File: src/rtl/alu_pipe.sv
// alu_pipe: two-stage pipelined ALU with valid/ready handshakes on both sides.
// Stage 1 registers the operand bundle; stage 2 computes and registers the
// result together with carry, zero, overflow and sign flags.
// Optional feature: define ALU_STICKY_OVF_EN to add clearSticky/stickyOvf,
// a sticky overflow bit set by any delivered bundle that overflowed.
module alu_pipe #(
  parameter int WIDTH = 64,
  localparam int SHIFT_W = $clog2(WIDTH)
) (
  input  logic               clk,
  input  logic               rst,
  input  logic               in_valid,
  output logic               in_ready,
  input  logic [3:0]         opcode,
  input  logic [WIDTH-1:0]   input1,
  input  logic [WIDTH-1:0]   input2,
  input  logic [SHIFT_W-1:0] shiftValue,
  output logic               out_valid,
  input  logic               out_ready,
`ifdef ALU_STICKY_OVF_EN
  input  logic               clearSticky,
  output logic               stickyOvf,
`endif
  output logic [WIDTH-1:0]   result,
  output logic               carryFlag,
  output logic               zeroFlag,
  output logic               overFlowFlag,
  output logic               signFlag
);

  localparam logic [3:0] OP_ADD = 4'd0;
  localparam logic [3:0] OP_SUB = 4'd1;
  localparam logic [3:0] OP_AND = 4'd2;
  localparam logic [3:0] OP_OR  = 4'd3;
  localparam logic [3:0] OP_SRA = 4'd4;
  localparam logic [3:0] OP_NOR = 4'd5;
  localparam logic [3:0] OP_SLL = 4'd6;
  localparam logic [3:0] OP_SRL = 4'd7;

  logic               s1_valid;
  logic [3:0]         s1_opcode;
  logic [WIDTH-1:0]   s1_a;
  logic [WIDTH-1:0]   s1_b;
  logic [SHIFT_W-1:0] s1_shamt;
  logic               s2_valid;
  logic               adv2;

  logic [WIDTH:0]     sum;
  logic [WIDTH:0]     diff;
  logic [WIDTH-1:0]   alu_res;
  logic               alu_carry;
  logic               alu_ovf;

  // Stage 2 can take a new bundle when empty or when its current one leaves;
  // stage 1 can take one when empty or when it can move into stage 2.
  assign adv2      = !s2_valid | out_ready;
  assign in_ready  = !s1_valid | adv2;
  assign out_valid = s2_valid;

  // Compute the result and carry/overflow from the stage-1 bundle.
  always_comb begin
    sum       = {1'b0, s1_a} + {1'b0, s1_b};
    diff      = {1'b0, s1_a} - {1'b0, s1_b};
    alu_res   = '0;
    alu_carry = 1'b0;
    alu_ovf   = 1'b0;
    case (s1_opcode)
      OP_ADD: begin
        alu_res   = sum[WIDTH-1:0];
        alu_carry = sum[WIDTH];
        alu_ovf   = (s1_a[WIDTH-1] == s1_b[WIDTH-1]) &
                    (sum[WIDTH-1] != s1_a[WIDTH-1]);
      end
      OP_SUB: begin
        alu_res   = diff[WIDTH-1:0];
        alu_carry = diff[WIDTH];
        alu_ovf   = (s1_a[WIDTH-1] != s1_b[WIDTH-1]) &
                    (diff[WIDTH-1] != s1_a[WIDTH-1]);
      end
      OP_AND:  alu_res = s1_a & s1_b;
      OP_OR:   alu_res = s1_a | s1_b;
      OP_NOR:  alu_res = ~(s1_a | s1_b);
      OP_SRA:  alu_res = $signed(s1_a) >>> s1_shamt;
      OP_SLL:  alu_res = s1_a << s1_shamt;
      OP_SRL:  alu_res = s1_a >> s1_shamt;
      default: alu_res = '0;
    endcase
  end

  // Stage 1: capture the incoming bundle whenever the stage can accept one.
  always_ff @(posedge clk) begin
    if (rst) begin
      s1_valid  <= 1'b0;
      s1_opcode <= '0;
      s1_a      <= '0;
      s1_b      <= '0;
      s1_shamt  <= '0;
    end else if (in_ready) begin
      s1_valid <= in_valid;
      if (in_valid) begin
        s1_opcode <= opcode;
        s1_a      <= input1;
        s1_b      <= input2;
        s1_shamt  <= shiftValue;
      end
    end
  end

  // Stage 2: register result and flags; hold them while the consumer stalls.
  always_ff @(posedge clk) begin
    if (rst) begin
      s2_valid     <= 1'b0;
      result       <= '0;
      carryFlag    <= 1'b0;
      zeroFlag     <= 1'b0;
      overFlowFlag <= 1'b0;
      signFlag     <= 1'b0;
    end else if (adv2) begin
      s2_valid <= s1_valid;
      if (s1_valid) begin
        result       <= alu_res;
        carryFlag    <= alu_carry;
        zeroFlag     <= (alu_res == '0);
        overFlowFlag <= alu_ovf;
        signFlag     <= alu_res[WIDTH-1];
      end
    end
  end

`ifdef ALU_STICKY_OVF_EN
  // Sticky overflow: set by a delivered overflowing bundle, set beats clear.
  always_ff @(posedge clk) begin
    if (rst) begin
      stickyOvf <= 1'b0;
    end else if (s2_valid & out_ready & overFlowFlag) begin
      stickyOvf <= 1'b1;
    end else if (clearSticky) begin
      stickyOvf <= 1'b0;
    end
  end
`endif

endmodule
File: config.mk
export PLATFORM = ihp-sg13g2
export DESIGN_NAME = alu_pipe
export DESIGN_NICKNAME = d
export VERILOG_FILES = /design/src/rtl/alu_pipe.sv
export SDC_FILE = /design/constraint.sdc
export NUM_CORES = 2
export LEC_CHECK = 0
export ABC_CLOCK_PERIOD_IN_PS = 2800
export CORE_UTILIZATION = 45
export CTS_BUF_LIST = sg13g2_buf_16
export CTS_CLUSTER_DIAMETER = 150
export CTS_CLUSTER_SIZE = 6
export DETAILED_ROUTE_END_ITERATION = 7
export DONT_BUFFER_PORTS = 1
export GPL_TIMING_DRIVEN = 0
export PLACE_DENSITY = 0.67
export SKIP_LAST_GASP = 1
export SYNTH_ARGS = -nofsm -noshare
export SYNTH_HDL_FRONTEND = slang
export SYNTH_SLANG_ARGS = --single-unit
File: constraint.sdc
create_clock -name clk -period 2.8 [get_ports clk]
set_input_delay 0.28 -clock clk [delete_from_list [all_inputs] [get_ports clk]]
set_output_delay 0.28 -clock clk [all_outputs]
set_load 0.005 [all_outputs]
==> impl_metrics.py <==
metrics = {
    "synth": {
        "synth_cell_types": 38,
        "yosys_register_bits": 207,
        "netlist_area_sq_mm": 0.06160,
        "ys.flop_type": "dfrbpq_1",
        "ys_seq_area_share_pct": 16.46,
        "avgSynthCellArea_sq_um": 12.52,
        "syn_inst": 4922,
        "ys.warnings.count": 1,
    },
    "final_layout": {
        "layout_commonest_cell": "buf_1",
        "syn_to_final_growth_pct": 28.37,
        "mostFrequentLayoutCells": "786 x buf_1, 619 x nand2_1, 413 x nor2_1",
        "drive_gt1_share_pct": 17.74,
        "final_area_sq_mm": 0.07907,
        "antennaDiodeCount": 0,
        "final_util_pct": 58.35,
        "nets": 6186,
    },
    "setup_path": {
        "crit_path_max_fanout": 8,
        "critPathBufInv": 9,
        "cp_common_cell": "buf_16",
        "cp.required_ns": 2.96,
        "worstSetupStartpoint": "s1_shamt[3]",
        "end_kind": "flop",
        "path_depth": 23,
        "crit_path_end": "zeroFlag",
        "crit_slowest_cell": "nand3b_1",
        "critPathKind": "flop to flop",
        "path_cells": "buf_8, buf_16, buf_16, buf_16, buf_16, buf_16, buf_8, mux4_1, mux2_1, mux2_1, nor2_1, a21oi_1, a221oi_1, inv_1, a221oi_1, buf_1, nand3b_1, or4_1, nor4_2, nand4_1, nor4_2, nand4_1, o21ai_1",
        "critical_path.max_stage_delay_ns": 0.42,
        "arrival_ns": 4.10,
        "start_kind": "flop",
        "r2r_cells": 23,
        "ff2ff_setup_slack_ns": -1.14,
        "path_delay_family": "simple AND/OR/NAND/NOR gates",
        "rr_startpoint": "s1_shamt[3]",
        "reg2reg_to": "zeroFlag",
    },
    "die": {
        "coreArea_sq_mm": 0.1355,
        "die_h_um": 405.0,
        "rows": 97,
        "tap_cells": 0,
        "fp.dieW_um": 405.0,
        "boundaryPins": 212,
        "die_area_sq_mm": 0.1640,
        "start_util_pct": 45.45,
    },
    "job": {
        "cap_violations": 0,
    },
    "placed_design": {
        "dpl_cell_area_sq_mm": 0.06630,
        "port-buffer-count": 0,
        "place.gp.congestion": 0.9176,
        "dp_hpwl_mm": 250.5,
    },
    "drt": {
        "wl_mm": 310.1,
        "wl_metal3_mm": 118.0,
        "ant_nets": 0,
        "dr.first_iter.drc_count": 7497,
        "vias": 48970,
        "drt-metal2-wl_mm": 99.27,
        "wire_per_inst_um": 51.26,
        "viasPerCell": 8.095,
        "dr.pass1.iters": 8,
        "dr_wl_metal4_mm": 64.11,
        "drcViolationCount": 0,
    },
    "grt": {
        "gr-usage-all-layers_pct": 23.19,
        "grt_pass1_vias": 43410,
        "grt_pass1_wl_mm": 406.5,
        "grt_max_degree": 11,
        "antenna_found_initial": 0,
        "grt_overflow_total": 0,
    },
    "timing": {
        "setup_slack_ns": -1.143,
        "tightest_slew_ns": 0.6447,
        "skew_ns": 0.01128,
        "rsz0062_at_grt": "true",
        "fmax_mhz": 253.6,
        "hold_slack_ns": 0.09305,
        "hold_viol": 0,
        "fin_crit_sh_pct": 140.8,
        "drv_fanout": 0,
        "fin_crit_ns": 3.943,
        "setup_tns_ns": -9.072,
        "setup_viol": 38,
        "max_slew_margin_pct": 74.29,
        "drv_slew": 0,
    },
    "worst_hold_path": {
        "hold_class": "primary input to flop",
    },
    "outcome": {
        "violations": "setup timing",
        "outcome": "finished, violations left",
    },
    "clock_network": {
        "htreeDepth": 3,
        "clk_latency_ns": 0.29,
        "cts_tree": "done",
        "cts_num_sinks": 207,
        "cts_root_buffer": "buf_16",
        "cts.path.max_buffers": 3,
        "cts_buffers": 44,
        "path_clk_slew_ns": 0.02,
    },
    "pwr": {
        "ir_drop_v": 0.009459,
        "power_density_mw_per_mm2": 177.8,
        "power_leakage_nw": 4135,
    },
}
## cells in the mapped netlist, types with 77 or more instances
master	n	area, sq um
buf_1	345	2504
a221oi_1	147	2134
nand4_1	83	903.6
nor2b_1	118	1070
nand2_1	631	4580
or2_1	77	698.5
nor3_1	143	1297
dfrbpq_1	207	10140
a21o_1	78	990.7
o21ai_1	392	3556
nor2_1	440	3193
mux2_1	318	5770
a22oi_1	187	2029
buf_2	222	2014
and2_1	98	889.1
buf_4	106	1539
mux4_1	147	5601
inv_1	112	609.6
nand2b_1	134	1216
nand3_1	140	1270
xnor2_1	90	1306
a21oi_1	407	3692
## final cells by class
| cell class | count | area (sq um) |
|---|---|---|
| flip-flops and latches | 207 | 10190 |
| clock inverters | 2 | 12.70 |
| tie cells | 207 | 1502 |
| multi-input cells | 3874 | 44200 |
| fillers | 7451 | 56440 |
| inverters | 112 | 629.6 |
| clock buffers | 49 | 2223 |
| repair buffers | 915 | 11890 |
| plain buffers | 683 | 8435 |
## sequential cells by signal (all words and copies together) (netlist names)
register      count
result           64
zeroFlag          1
s1_shamt          6
s1_opcode         4
s1_b             64
out_valid         1
overFlowFlag      1
s1_valid          1
carryFlag         1
s1_a             64
## layer usage
metal,GRT usage (%),share of wire (%),vias up
Metal1,-,-,19710
Metal2,43.77,32,21490
Metal3,34.49,38,5904
Metal4,10.51,21,1861
Metal5,5.292,9.3,-
## metrics by stage
stage          total power [mW]  setup WS, ns  cells
5_1_grt                   14.24        -1.011   6049
3_3_place_gp              8.619        -1.811   5128
3_5_place_dp              8.920        -3.876   5570
6_report                  14.06        -1.143   6049
4_1_cts                   13.31       -0.8029   5904
2_1_floorplan             7.178       0.03175   5128
## cells by family after synthesis
kind of cell / after synthesis / share of synthesized area [%]
AOI/OAI and AO/OA: 1217 / 20.28
xor gates and xnor gates: 124 / 2.922
buffers and inverters: 840 / 13.00
DFF: 207 / 16.46
muxes: 465 / 18.46
other: 1 / 0.01178
and+or+nand+nor: 2068 / 28.86
## repair_timing
| action | CTS | global route |
|---|---|---|
| hold buffers | 0 | 0 |
| gates resized for setup | 840 | 326 |
| hold endpoints to repair | 0 | 0 |
| setup endpoints to repair | 72 | 44 |
| setup buffers | 302 | 214 |
| pin swaps | 160 | 196 |
## power by group
| group | switching [mW] | internal (mW) |
|---|---|---|
| registers | 0.0715 | 4.22 |
| clock network | 1.13 | 2.54 |
| logic | 3.51 | 2.58 |
| total | 4.71 | 9.34 |
## worst min-delay path by stage
| stage | start | to | cells after the start |
|---|---|---|---|
| 2_1_floorplan | zeroFlag | zeroFlag | 2 |
| 3_3_place_gp | zeroFlag | zeroFlag | 2 |
| 3_5_place_dp | result[51] | result[51] | 2 |
| 4_1_cts | input2[7] | s1_b[7] | 2 |
| 5_1_grt | input1[59] | s1_a[59] | 2 |
| 6_report | input1[10] | s1_a[10] | 2 |
(Power assumes the default switching activity.)
